==> src/rtl/uart_rx_fifo.sv <==
`default_nettype none
// =====================================================================
// Module   : uart_rx_fifo
// Brief    : 16x-oversampled UART receiver with parity and framing checks
//            feeding a first-word-fall-through receive buffer.
// Revision : 1.0 - initial release
// =====================================================================
module uart_rx_fifo #(
    parameter int CLK_DIV    = 4,
    parameter int DATA_BITS  = 8,
    parameter int PARITY     = 1,
    parameter int FIFO_DEPTH = 4
) (
    input  logic                        clk,
    input  logic                        rst,
    input  logic                        rx,
    output logic [DATA_BITS-1:0]        m_data,
    output logic                        m_valid,
    input  logic                        m_ready,
    output logic [$clog2(FIFO_DEPTH):0] fifo_count,
    output logic                        parity_err,
    output logic                        frame_err,
    output logic                        overflow,
    output logic                        led
);
    localparam int c_DIV_W = (CLK_DIV > 1) ? $clog2(CLK_DIV) : 1;
    localparam int c_PTR_W = $clog2(FIFO_DEPTH);
    localparam int c_BIT_W = $clog2(DATA_BITS);

    localparam logic [c_DIV_W-1:0] c_DIV_LAST = c_DIV_W'(CLK_DIV - 1);
    localparam logic [c_BIT_W-1:0] c_BIT_LAST = c_BIT_W'(DATA_BITS - 1);
    localparam logic [c_PTR_W:0]   c_FULL     = (c_PTR_W + 1)'(FIFO_DEPTH);

    localparam logic [2:0] c_IDLE  = 3'd0;
    localparam logic [2:0] c_START = 3'd1;
    localparam logic [2:0] c_DATA  = 3'd2;
    localparam logic [2:0] c_PAR   = 3'd3;
    localparam logic [2:0] c_STOP  = 3'd4;

    logic                 r_rx_meta;
    logic                 r_rx_sync;
    logic [c_DIV_W-1:0]   r_div;
    logic [2:0]           r_state;
    logic [3:0]           r_tick;
    logic [c_BIT_W-1:0]   r_bit;
    logic [DATA_BITS-1:0] r_shift;
    logic                 r_par_bit;
    logic                 r_wr_req;
    logic                 r_parity_err;
    logic                 r_frame_err;
    logic                 r_overflow;
    logic                 r_led;
    logic [DATA_BITS-1:0] r_mem [FIFO_DEPTH];
    logic [c_PTR_W-1:0]   r_wr_ptr;
    logic [c_PTR_W-1:0]   r_rd_ptr;
    logic [c_PTR_W:0]     r_count;

    logic w_tick;
    logic w_mid;
    logic w_par_bad;
    logic w_full;
    logic w_pop;
    logic w_push;

    always_ff @(posedge clk) begin
        if (rst) begin
            r_rx_meta <= 1'b1;
            r_rx_sync <= 1'b1;
        end else begin
            r_rx_meta <= rx;
            r_rx_sync <= r_rx_meta;
        end
    end

    // Divider is held in IDLE so every frame starts with the same tick phase
    always_ff @(posedge clk) begin
        if (rst || r_state == c_IDLE || w_tick) begin
            r_div <= '0;
        end else begin
            r_div <= r_div + c_DIV_W'(1);
        end
    end

    assign w_tick = (r_state != c_IDLE) && (r_div == c_DIV_LAST);
    assign w_mid  = w_tick && (r_tick == 4'd15);

    generate
        if (PARITY == 0) begin : g_no_par
            assign w_par_bad = 1'b0;
        end else if (PARITY == 1) begin : g_even_par
            assign w_par_bad = ^{r_shift, r_par_bit};
        end else begin : g_odd_par
            assign w_par_bad = ~(^{r_shift, r_par_bit});
        end
    endgenerate

    always_ff @(posedge clk) begin
        if (rst) begin
            r_state      <= c_IDLE;
            r_tick       <= '0;
            r_bit        <= '0;
            r_shift      <= '0;
            r_par_bit    <= 1'b0;
            r_wr_req     <= 1'b0;
            r_parity_err <= 1'b0;
            r_frame_err  <= 1'b0;
        end else begin
            r_wr_req     <= 1'b0;
            r_parity_err <= 1'b0;
            r_frame_err  <= 1'b0;
            case (r_state)
                c_IDLE: begin
                    if (!r_rx_sync) begin
                        r_state <= c_START;
                        r_tick  <= '0;
                    end
                end
                c_START: begin
                    // Eighth tick is mid start bit; restarting the count here puts later samples mid-bit
                    if (w_tick) begin
                        if (r_tick == 4'd7) begin
                            r_tick  <= '0;
                            r_bit   <= '0;
                            r_state <= r_rx_sync ? c_IDLE : c_DATA;
                        end else begin
                            r_tick <= r_tick + 4'd1;
                        end
                    end
                end
                c_DATA: begin
                    if (w_tick) begin
                        r_tick <= r_tick + 4'd1;
                    end
                    if (w_mid) begin
                        r_shift <= {r_rx_sync, r_shift[DATA_BITS-1:1]};
                        r_bit   <= r_bit + c_BIT_W'(1);
                        if (r_bit == c_BIT_LAST) begin
                            r_state <= (PARITY == 0) ? c_STOP : c_PAR;
                        end
                    end
                end
                c_PAR: begin
                    if (w_tick) begin
                        r_tick <= r_tick + 4'd1;
                    end
                    if (w_mid) begin
                        r_par_bit <= r_rx_sync;
                        r_state   <= c_STOP;
                    end
                end
                c_STOP: begin
                    if (w_tick) begin
                        r_tick <= r_tick + 4'd1;
                    end
                    if (w_mid) begin
                        r_state <= c_IDLE;
                        if (!r_rx_sync) begin
                            r_frame_err <= 1'b1;
                        end else if (w_par_bad) begin
                            r_parity_err <= 1'b1;
                        end else begin
                            r_wr_req <= 1'b1;
                        end
                    end
                end
                default: r_state <= c_IDLE;
            endcase
        end
    end

    // The received byte stays in r_shift until the next frame's data phase
    assign w_full = (r_count == c_FULL);
    assign w_pop  = m_valid && m_ready;
    assign w_push = r_wr_req && (!w_full || w_pop);

    always_ff @(posedge clk) begin
        if (rst) begin
            for (int i = 0; i < FIFO_DEPTH; i++) begin
                r_mem[i] <= '0;
            end
            r_wr_ptr   <= '0;
            r_rd_ptr   <= '0;
            r_count    <= '0;
            r_overflow <= 1'b0;
            r_led      <= 1'b0;
        end else begin
            r_overflow <= r_wr_req && w_full && !w_pop;
            if (w_push) begin
                r_mem[r_wr_ptr] <= r_shift;
                r_wr_ptr        <= r_wr_ptr + c_PTR_W'(1);
                r_led           <= ~r_led;
            end
            if (w_pop) begin
                r_rd_ptr <= r_rd_ptr + c_PTR_W'(1);
            end
            if (w_push && !w_pop) begin
                r_count <= r_count + (c_PTR_W + 1)'(1);
            end else if (!w_push && w_pop) begin
                r_count <= r_count - (c_PTR_W + 1)'(1);
            end
        end
    end

    assign m_data     = r_mem[r_rd_ptr];
    assign m_valid    = (r_count != '0);
    assign fifo_count = r_count;
    assign parity_err = r_parity_err;
    assign frame_err  = r_frame_err;
    assign overflow   = r_overflow;
    assign led        = r_led;

endmodule
`default_nettype wire

==> config.mk <==
export PLATFORM = ihp-sg13g2
export DESIGN_NAME = uart_rx_fifo
export DESIGN_NICKNAME = d
export VERILOG_FILES = /design/src/rtl/uart_rx_fifo.sv
export SDC_FILE = /design/constraint.sdc
export NUM_CORES = 1
export LEC_CHECK = 0
export BUFFER_PORTS_ARGS = -buffer_cell sg13g2_buf_2
export CORE_MARGIN = 20
export CORE_UTILIZATION = 45
export CTS_CLUSTER_SIZE = 8
export DETAILED_ROUTE_END_ITERATION = 10
export PLACE_DENSITY = 0.72
export REMOVE_ABC_BUFFERS = 1
export SLEW_MARGIN = 10
export SYNTH_ARGS = -nofsm -noshare
export SYNTH_HDL_FRONTEND = slang
export SYNTH_SLANG_ARGS = --single-unit
==> constraint.sdc <==
create_clock -name clk -period 1.3 [get_ports clk]
set_clock_uncertainty 0.2 [all_clocks]
set_input_delay 0.065 -clock clk [delete_from_list [all_inputs] [get_ports clk]]
set_output_delay 0.065 -clock clk [all_outputs]
set_load 0.05 [all_outputs]
# --- After elaboration in Yosys (flattened, before gate mapping) ---
# Memory sizes are Yosys's and may differ from the RTL's. A register that Yosys moved wholly into a read port is not among the register bits.
# Cells that the tools add are included.
totals:
  latchBits: 0
  rom_bits: 0
  ramBits: 32
  n_memories: 1
  in_bits: 4
  ff_bits: 35
  elab_cells: 108
  out_inout_bits: 16
mem_list:
  columns: ["memory", "depth", "word_bits", "rd", "rd_ports_with_merged_regs", "write_ports", "line", "source"]
  rows:
  - ["r_mem", 4, 8, 1, 1, 4, "53", "logic [DATA_BITS-1:0] r_mem [FIFO_DEPTH];"]
classes:
  add_sub_neg: 7
  order_cmp: 0
  mul: 0
  reduce_logical: 30
  bitwise: 4
  eq_ne: 17
  n_div: 0
  n_mux: 33
  shifts: 0
ops:
  columns: ["cell", "n"]
  rows:
  - ["$mux 3", 12]
  - ["$mux 4", 4]
  - ["$pmux 3 s5", 1]
  - ["$ne 2x2->1 const B", 7]
  - ["$pmux 4 s3", 1]
  - ["$eq 3x3->1 const B", 3]
  - ["$mux 1", 9]
  - ["$reduce_bool 3->1", 3]
  - ["$reduce_xor 9->1", 1]
  - ["$logic_and 1x1->1", 8]
  - ["$mux 2", 4]
  - ["$mux 8", 1]
  - ["$reduce_and 4->1", 2]
  - ["$reduce_or 8->1", 1]
  - ["$reduce_and 7->1", 1]
  - ["$add 2x1->2 const B", 3]
  - ["$add 3x1->3 const B", 2]
  - ["$eq 3x2->1 const B", 2]
  - ["$pmux 3 s2", 1]
  - ["$reduce_or 3->1", 2]
  - ["$add 4x1->4 const B", 1]
  - ["$eq 4x3->1 const B", 1]
  - ["$eq 4x4->1 const B", 1]
  - ["$not 1->1", 4]
  - ["10 further kinds", 16]

# --- Logic depth before layout (Yosys ltp) ---
# Gate-level depths: netlist (run 1).
depth:
  ltp_word: 9
  ltp_mapped: 7
  mapped_depth_nobuf: 5

# --- Worst setup path after synthesis (run 1) ---
# Ideal clock, no wire load.
synth_path:
  path_kind: "register -> register"
  startpoint: "register r_count[0], in the netlist fifo_count[0]"
  endpoint: "memory r_mem[1][0]"
  setup_slack_ps: -108
  path_buffers: 2
  arrival_ps: 1090
  required_ps: 982
  period_less_slack_ps: 1408
  path_stages_with_launch: 8
  setup_time_ps: 118
  path_cell_list: "dfrbpq_1 > nor2_2 > nand3b_1 > buf_4 > nand3_1 > nand3b_1 > buf_4 > mux2_1"
synth_rtl:
  columns: ["item", "line", "source"]
  rows:
  - ["start: declaration", "56", "logic [c_PTR_W:0] r_count;"]
  - ["start signal: assignment", "197", "r_count <= r_count + (c_PTR_W + 1)'(1);"]
  - ["start signal: assignment", "199", "r_count <= r_count - (c_PTR_W + 1)'(1);"]
  - ["end: declaration", "53", null]

# --- Worst setup path after layout (run 1) ---
layout_path:
  startpoint: "register r_state[1]"
  endpoint: "register r_bit[2]"
layout_via:
  elab_chain_len: 5
  elab_cells_between_ends: 11
  classes_between: "eq/ne (5); mux (1); reduce/logical (5)"
layout_rtl:
  columns: ["item", "line", "source"]
  rows:
  - ["start: declaration", "43", "logic [2:0] r_state;"]
  - ["start signal: assignment", "99", "r_state <= c_IDLE;"]
  - ["start signal: assignment", "114", "r_state <= c_START;"]
  - ["start signal: assignment", "124", "r_state <= r_rx_sync ? c_IDLE : c_DATA;"]
  - ["$reduce_bool 3->1", "84", "assign w_tick = (r_state != c_IDLE) && (r_div == c_DIV_LAST);"]
  - ["$logic_and 1x1->1", "84", null]
  - ["$logic_and 1x1->1", "85", "assign w_mid = w_tick && (r_tick == 4'd15);"]
  - ["$ne 2x2->1 (no source line)", null, null]
  - ["$reduce_and 4->1 (no source line)", null, null]
  - ["end signal: assignment", "136", "r_bit <= r_bit + c_BIT_W'(1);"]
  - ["end: declaration", "45", "logic [c_BIT_W-1:0] r_bit;"]
# Parallel ways exist; a longest one is shown, timed or not.
# A chain may end at the register's enable or synchronous reset.

==> results.toml, run 1 <==
[worst_hold_path]
whs_endpoint = "r_rx_meta"
hold_path_class = "in -> reg"
hold_start = "rx"
hold_depth = 3

[cells_and_area]
fin_nets = 495
drive_gt1_share_pct = 13.8
area_growth_syn_to_layout_pct = 26.0
insertedDiodeCount = 0
final_core_util_pct = 59.5
fillCellCount = 689

[critical_path]
ff2ff_path_depth = 5
regToRegEndpoint = "r_bit[2]"
slowest_delay_ns = 0.23
critPathKind = "reg -> reg"
cpMaxStageDelayCell = "or4_1"
rr_startpoint = "r_state[1]"
cp_top_family = "simple AND/OR/NAND/NOR gates"
r2r_slack_ns = 0.03
crit_required_ns = 1.30
critPathMaxFanout = 5
crit_path_frequent_cell = "or4_1"
arrival_ns = 1.28
cp.buffers_inverters = 0
end_kind = "register"
start_kind = "register"
crit_chain = "or2_1, mux2_1, or4_1, or4_1, a21oi_1"

[job]
max-cap-violations = 0

[global_route]
grt.total_usage_pct = 5.90
grt_pass1_wl_um = 17300
grt_max_degree = 17
grt_pass1_vias = 2848
antenna_found_initial = 0
overflow = 0

[sta]
setup_viol_count_final = 0
maxSlewViolCount = 0
whs_ns = 0.0582
rsz0062_at_grt = "yes"
fmax_mhz = 784
tns_ns = 0
worstMarginPinSlew_ns = 0.226
finalCritPeriodShare_pct = 98.1
max_slew_margin_pct = 91.0
drv_fanout = 1
period_minus_slack_ns = 1.27
hold_viol = 0

[drt]
drtIter0Drc = 191
via_per_inst = 5.50
wl_per_cell_um = 21.0
vias = 2751
final_antenna_net_count = 0
wirelength_um = 10500
drt_first_pass_iters = 4
drc_errors = 0

[power]
power.density_mw_per_mm2 = 568
swShare_pct = 14.9
seq_power_share_pct = 63.5
p_int_mw = 3.85
switchingPower_mw = 0.674
irDropWorstVdd_v = 0.00798
p_clk_share_pct = 34.4
finalPower_mw = 4.53
combPwrFrac_pct = 2.1
p_leak_nw = 384

[die]
die_x_um = 159
start_util_pct = 47.2
die-area_mm2 = 0.0251
io-pin-count = 20
rows = 30
core_mm2 = 0.0134
nWellTaps = 0
dieHeight_um = 159

[logic_synthesis]
yosys_warnings = 1
syn_inst = 344
syn-cell-area_mm2 = 0.00632
ys_seq_area_share_pct = 53.4
yosysUniqueCellTypes = 32
synth_area_per_cell_um2 = 18.4
ys_ff_latch = 69

[outcome]
violations = "fanout limit"
outcome = "complete, but fails checks"

[placement]
numPortBuffers = 19
hpwl_um = 7570
place.gp.congestion = 0.477

[cts]
cts.clk_slew.worst_paths_ns = 0.04
htreeDepth = 4
clock_latency_ns = 0.33
clockBufferDepth = 2
cts_tree = "built"
cts.sinks = 69
cts_root_buf = "buf_4"
cts_buffers = 17
## layout make-up
class | instances | area, um^2 | area share, %
clock buffers | 17 | 392 | 4.92
clock inverters | 11 | 59.9 | 0.751
inverters | 5 | 29.0 | 0.364
multi-input cells | 250 | 2760 | 34.6
flip-flops and latches | 69 | 3390 | 42.5
tie cells | 69 | 501 | 6.28
repair buffers | 79 | 838 | 10.5
## cell usage in the layout (no fill, tap or decap), types with 2 or more instances in the layout
cell type,instances
and2_1,8
mux4_1,8
a21oi_1,34
buf_4,9
buf_1,41
xnor2_1,11
buf_8,25
inv_1,15
nand2_2,3
nor2_1,20
nand3b_1,4
and3_1,3
or4_1,6
dfrbpq_2,5
or2_1,3
nand2_1,63
and4_2,2
nor3_1,2
o21ai_1,13
tiehi,69
nand2b_1,6
xor2_1,4
nand3_1,7
nor2b_1,13
dfrbpq_1,64
mux2_1,21
dlygate4sd3_1,3
nor2_2,3
nand4_1,8
buf_2,18
## worst register-to-register path, stage delays in order, from the launching register on
cell and delay (ns):
dfrbpq_2 0.21, or2_1 0.12, mux2_1 0.12, or4_1 0.23
or4_1 0.19, a21oi_1 0.07
## stage by stage
step	setup slack, ns	cell area, um^2	instances
floorplan	-0.320	6640	393
finish	0.0252	7970	500
CTS	0.000222	7780	492
detailed placement	-0.112	7160	453
global route	-0.0285	7970	500
global placement	-0.00242	7160	453
## flip-flops by register name, indices dropped and copies added, names as in the netlist, named ones only
register    cells
r_par_bit       1
overflow        1
frame_err       1
parity_err      1
r_rx_sync       1
r_bit           3
led             1
fifo_count      3
r_rd_ptr        2
r_wr_ptr        2
r_tick          4
r_rx_meta       1
r_state         3
r_div           2
r_wr_req        1
r_shift         8
r_mem          32
## synth_stat cells (all sizes together)
cell | number | share of area, %
dfrbpq | 69 | 53
nand2 | 66 | 7.6
a21oi | 34 | 4.9
nor2 | 23 | 2.8
mux2 | 21 | 6.0
buf | 19 | 2.8
nor2b | 14 | 2.0
o21ai | 13 | 1.9
xnor2 | 11 | 2.5
and2 | 8 | 1.1
mux4 | 8 | 4.8
nand4 | 8 | 1.4
nand3 | 7 | 1.0
nand2b | 6 | 0.86
or4 | 6 | 1.4
inv | 5 | 0.46
nand3b | 4 | 0.80
xor2 | 4 | 0.92
and3 | 3 | 0.60
and4 | 3 | 0.69
nor3 | 3 | 0.55
or2 | 3 | 0.43
nor4 | 2 | 0.34
a221oi | 1 | 0.23
a22oi | 1 | 0.17
or3 | 1 | 0.20
tiehi | 1 | 0.11
## cell families after synthesis
group                  share of synthesized area (%)
other                                          0.115
AND/OR/NAND/NOR                                 21.8
multiplexers                                    10.8
flip-flops                                      53.4
XOR/XNOR                                        3.44
buffers and inverters                           3.24
AO/OA/AOI/OAI                                   7.14
## metal layers
metal	vias to the layer above	GRT usage (%)	wire length, um
Metal1	1486	-	-
Metal2	1235	16.0	6090
Metal3	30	8.55	4310
Metal4	0	0	107
Metal5	-	0	0
## power groups by stage
stage               registers (mW)  clock network [mW]  logic (mW)
CTS                           2.88                1.58      0.0892
global route                  2.88                1.68       0.108
finish                        2.88                1.56      0.0950
floorplan                     2.90                   0      0.0436
global placement              2.91                   0      0.0820
detailed placement            2.91                   0      0.0834
## worst max path at each step
stage / to / slack (ns) / start / cells past startpoint
after floorplan: r_mem[0][0] / -0.32 / fifo_count[0] / 5
after global placement: r_state[1] / -0.002 / r_state[1] / 6
after detailed placement: r_mem[3][7] / -0.11 / fifo_count[0] / 5
after CTS: m_data[2] / 0.0002 / register / 3
after global routing: r_bit[1] / -0.03 / r_state[1] / 6
final: r_bit[2] / 0.03 / r_state[1] / 5
## what timing repair did
action                                  in CTS  in global routing
hold endpoints to repair                    28                  0
resized for setup                            7                 20
hold buffers                                 3                  0
pin swaps                                    4                 10
endpoints found under the setup margin      22                 56
setup buffers                                8                  8
Power figures use the tool's default switching activity.
==> run 2: changes to the inputs <==
- BUFFER_PORTS_ARGS: -buffer_cell sg13g2_buf_2 -> -buffer_cell sg13g2_buf_1
- CTS_CLUSTER_DIAMETER: not set -> 150
==> run 2 against run 1 <==
Via count fell by 2.0%. Cell area fell by 1.1%. First-iteration DRC count fell by 17%. Largest cell class unchanged. Wire length fell by 0.80%. Total power fell by 0.21%. Fmax fell by 1.5%. The run still ends with fanout limit unresolved. Clock power barely moved. Count of clock-buffer cells in the layout did not move.
==> results.toml, run 2 (synthesis gave the netlist of run 1 again) <==
[critical_path]
r2r_slack_ns = 0.006
regToRegEndpoint = "r_bit[1]"
ff2ff_path_depth = 6
critPathMaxFanout = 5
arrival_ns = 1.30
end_kind = "register"
rr_startpoint = "r_state[1]"
start_kind = "register"
crit_required_ns = 1.31
critPathKind = "reg -> reg"

[sta]
max_slew_margin_pct = 91.0
whs_ns = 0.0925
tns_ns = 0
setup_viol_count_final = 0
drv_fanout = 1
maxSlewViolCount = 0
fmax_mhz = 773
worstMarginPinSlew_ns = 0.225
finalCritPeriodShare_pct = 99.6
rsz0062_at_grt = "yes"
hold_viol = 0
period_minus_slack_ns = 1.29

[die]
io-pin-count = 20
die_x_um = 159
rows = 30
nWellTaps = 0
start_util_pct = 47.2
dieHeight_um = 159
core_mm2 = 0.0134
die-area_mm2 = 0.0251

[cts]
clockBufferDepth = 2
cts_tree = "built"
clock_latency_ns = 0.33
htreeDepth = 4
cts_root_buf = "buf_4"
cts_buffers = 17
cts.clk_slew.worst_paths_ns = 0.03
cts.sinks = 69

[drt]
drc_errors = 0
wirelength_um = 10400
wl_per_cell_um = 21.1
vias = 2697
via_per_inst = 5.45
drtIter0Drc = 159
drt_first_pass_iters = 4
final_antenna_net_count = 0

[worst_hold_path]
whs_endpoint = "r_rx_sync"
hold_path_class = "reg -> reg"
hold_depth = 1
hold_start = "r_rx_meta"

[placement]
place_inst = 453
numPortBuffers = 19
place.gp.congestion = 0.482
hpwl_um = 7650
placed_area_mm2 = 0.00712

[cells_and_area]
largestRegisters = "r_mem x32, r_shift x8, r_tick x4"
largest_register_ffs = 32
instances_no_fill = 495
final_cell_mix = "tiehi, nand2_1, dfrbpq_1"
fin_nets = 490
insertedDiodeCount = 0
top_register = "r_mem"
area_growth_syn_to_layout_pct = 24.7
drive_gt1_share_pct = 10.9
finish.instance_area_mm2 = 0.00789
fillCellCount = 679
layout_commonest_cell = "tiehi"

[global_route]
antenna_found_initial = 0
grt.total_usage_pct = 5.65
grt_max_degree = 17
overflow = 0
grt_pass1_vias = 2738
grt_pass1_wl_um = 16500

[power]
p_leak_nw = 389
finalPower_mw = 4.52
irDropWorstVdd_v = 0.00656
power.density_mw_per_mm2 = 573

[outcome]
outcome = "complete, but fails checks"
violations = "fanout limit"

[job]
max-cap-violations = 0
-- run 2: changes by cell type in the layout (fill, tap and decap cells not counted), sizes merged --
cell         change
buf              -6
dlygate4sd3      +1
-- run 2: final cells by class --
class	instances	area [um^2]	share of cell area, %
Sequential cell	69	3390	43.0
Multi-Input combinational cell	250	2750	34.8
Timing Repair Buffer	74	764	9.69
Tie cell	69	501	6.35
Clock inverter	11	59.9	0.759
Clock buffer	17	392	4.97
Inverter	5	29.0	0.368
-- run 2: power breakdown --
part / switching [mW] / total, mW / internal (mW)
sequential: 0.00469 / 2.88 / 2.87
combinational: 0.0645 / 0.0970 / 0.0324
clock: 0.593 / 1.54 / 0.951
-- run 2: timing repair --
action | in CTS | in global routing
setup endpoints to repair | 21 | 36
pin swaps | 2 | 5
gates resized for setup | 16 | 20
endpoints found under the hold margin | 23 | 0
setup buffers | 2 | 8
hold buffers | 4 | 0
-- run 2: stage by stage --
stage | utilization, % | worst slack (ns)
6_report | 58.9 | 0.00552
3_5_place_dp | 53.2 | -0.102
2_1_floorplan | - | -0.320
5_1_grt | 58.9 | -0.0370
4_1_cts | 57.6 | 0.000521
3_3_place_gp | 53.2 | -0.0113
-- run 2: worst max path at each step --
stage	start	to	slack (ns)	depth (start not counted)
after CTS	register	m_data[0]	0.0005	3
final	r_state[1]	r_bit[1]	0.006	6
after global placement	r_state[1]	r_state[1]	-0.01	6
after floorplan	fifo_count[0]	r_mem[0][0]	-0.32	5
after global routing	r_state[1]	r_bit[1]	-0.04	6
after detailed placement	fifo_count[0]	r_mem[3][7]	-0.10	5
-- run 2: routing by layer --
layer | global-route usage (%) | up-vias | part of all wire (%) | routed length (um)
Metal4 | 0 | 0 | 1.9 | 202
Metal3 | 8.44 | 38 | 41 | 4250
Metal2 | 15.0 | 1181 | 57 | 5970
Metal1 | - | 1478 | - | -
Metal5 | 0 | - | 0 | 0
-- run 2: worst max-delay path: stages, from the launching register on --
cell	delay, ns
dfrbpq_2	0.22
or2_1	0.13
mux2_1	0.12
or4_1	0.21
buf_1	0.10
o21ai_1	0.11
a21oi_1	0.08
==> run 3: changes to the inputs <==
- PLACE_DENSITY: 0.72 -> not set
- PLACE_DENSITY_LB_ADDON: not set -> 0.25
- SLEW_MARGIN: 10 -> 25
==> run 3 against run 2 <==
The flow still finishes with violations (fanout limit). Cell count grew 1.4%. Combinational power grew 5%. Setup slack gained 0.015 ns. Sequential share of layout area shrank 0.46 points. Core utilization grew 0.64 points.
==> results.toml, run 3 (synthesis gave the netlist of run 1 again) <==
[power]
p_clk_share_pct = 34.1
power.density_mw_per_mm2 = 567
swShare_pct = 14.6
irDropWorstVdd_v = 0.00735
p_int_mw = 3.86
p_leak_nw = 379
switchingPower_mw = 0.659
combPwrFrac_pct = 2.3
seq_power_share_pct = 63.7

[drt]
drc_errors = 0
wirelength_um = 10400
wl_per_cell_um = 20.8
drtIter0Drc = 110
vias = 2735
final_antenna_net_count = 0
drt_first_pass_iters = 4
via_per_inst = 5.45

[cells_and_area]
top_register = "r_mem"
multi_input_area_mm2 = 0.00275
fin_nets = 497
largestRegisters = "r_mem x32, r_shift x8, r_tick x4"
largest_register_ffs = 32
fillCellCount = 711
drive_gt1_share_pct = 11.8
seq_area_mm2 = 0.00339
finish.instance_area_mm2 = 0.00797
layout_commonest_cell = "tiehi"
final_cell_mix = "tiehi, nand2_1, dfrbpq_1"
area_growth_syn_to_layout_pct = 26.0
insertedDiodeCount = 0
final_core_util_pct = 59.5

[sta]
fmax_mhz = 782
setup_viol_count_final = 0
hold_viol = 0
period_minus_slack_ns = 1.28
max_slew_margin_pct = 90.7
rsz0062_at_grt = "yes"
finalCritPeriodShare_pct = 98.4
worstMarginPinSlew_ns = 0.233
maxSlewViolCount = 0
drv_fanout = 1

[worst_hold_path]
hold_depth = 1
hold_start = "r_rx_meta"
whs_endpoint = "r_rx_sync"
hold_path_class = "reg -> reg"

[global_route]
grt_pass1_wl_um = 17200
grt.total_usage_pct = 5.88
antenna_found_initial = 0
grt_max_degree = 17
overflow = 0
grt_pass1_vias = 2833

[placement]
place.gp.congestion = 0.478
numPortBuffers = 19
hpwl_um = 7700
placed_area_mm2 = 0.00718

[critical_path]
r2r_slack_ns = 0.02
rr_startpoint = "r_state[1]"
end_kind = "register"
arrival_ns = 1.29
critPathKind = "reg -> reg"
regToRegEndpoint = "r_bit[1]"
critPathMaxFanout = 5
crit_required_ns = 1.31
ff2ff_path_depth = 6
start_kind = "register"

[job]
max-cap-violations = 0

[outcome]
outcome = "complete, but fails checks"
violations = "fanout limit"

[die]
die-area_mm2 = 0.0251
rows = 30
die_x_um = 159
start_util_pct = 47.2
io-pin-count = 20
nWellTaps = 0
dieHeight_um = 159
core_mm2 = 0.0134

[cts]
clock_latency_ns = 0.33
cts.sinks = 69
cts_tree = "built"
htreeDepth = 4
cts.clk_slew.worst_paths_ns = 0.03
cts_buffers = 17
clockBufferDepth = 2
cts_root_buf = "buf_4"
run 3: changes by cell type in the layout (fill, tap and decap cells not counted), sizes merged:
| cell | previous run | this run |
|---|---|---|
| buf | 87 | 94 |
run 3: area by class of cell:
| cell class | count | share of cell area (%) |
|---|---|---|
| Sequential cell | 69 | 42.6 |
| Timing Repair Buffer | 81 | 10.6 |
| Multi-Input combinational cell | 250 | 34.5 |
| Inverter | 5 | 0.364 |
| Clock inverter | 11 | 0.751 |
| Tie cell | 69 | 6.28 |
| Clock buffer | 17 | 4.92 |
run 3: routing by layer:
metal	vias to the layer above	track usage, %	wire length [um]
Metal1	1490	-	-
Metal5	-	0	11
Metal2	1205	15.6	6000
Metal3	38	8.71	4220
Metal4	2	0	194
run 3: power by group through the flow:
stage	Clock, mW	Sequential, mW	Combinational [mW]
CTS	1.59	2.88	0.0983
global placement	0	2.90	0.0890
finish	1.54	2.88	0.102
floorplan	0	2.90	0.0436
global route	1.68	2.87	0.116
detailed placement	0	2.90	0.0896
run 3: per-stage QoR:
step                total power, mW  TNS (ns)  worst slack (ns)  hold slack (ns)  std cells
finish                         4.52         0            0.0210           0.0894        502
global route                   4.67    -0.167           -0.0453           0.0930        502
CTS                            4.56         0          0.000826           0.0921        496
detailed placement             2.99    -0.765           -0.0977           0.0340        456
global placement               2.99         0           0.00798           0.0313        456
floorplan                      2.95     -5.54            -0.320          -0.0823        393
run 3: critical path, cell delays in order, from the launching register on:
cell      delay, ns
dfrbpq_2       0.20
or2_1          0.11
mux2_1         0.12
or4_1          0.27
buf_1          0.09
o21ai_1        0.09
a21oi_1        0.08
run 3: timing repair:
action                                  4_1_cts  5_1_grt
gates resized for setup                      21       14
hold buffers                                  4        0
endpoints found under the setup margin       30       54
setup buffers                                 8        6
pin swaps                                     5       13
gates cloned                                  0        0
hold endpoints to repair                     22        0
run 3: worst max-delay path by stage:
| stage | from | end | slack, ns | cells after the start |
|---|---|---|---|---|
| after floorplan | fifo_count[0] | r_mem[0][0] | -0.32 | 5 |
| after global placement | r_state[0] | r_tick[3] | 0.008 | 5 |
| after detailed placement | fifo_count[0] | r_mem[3][1] | -0.1 | 5 |
| after CTS | register | m_data[4] | 0.0008 | 3 |
| after global routing | r_state[1] | r_bit[2] | -0.05 | 6 |
| final | r_state[1] | r_bit[1] | 0.02 | 6 |
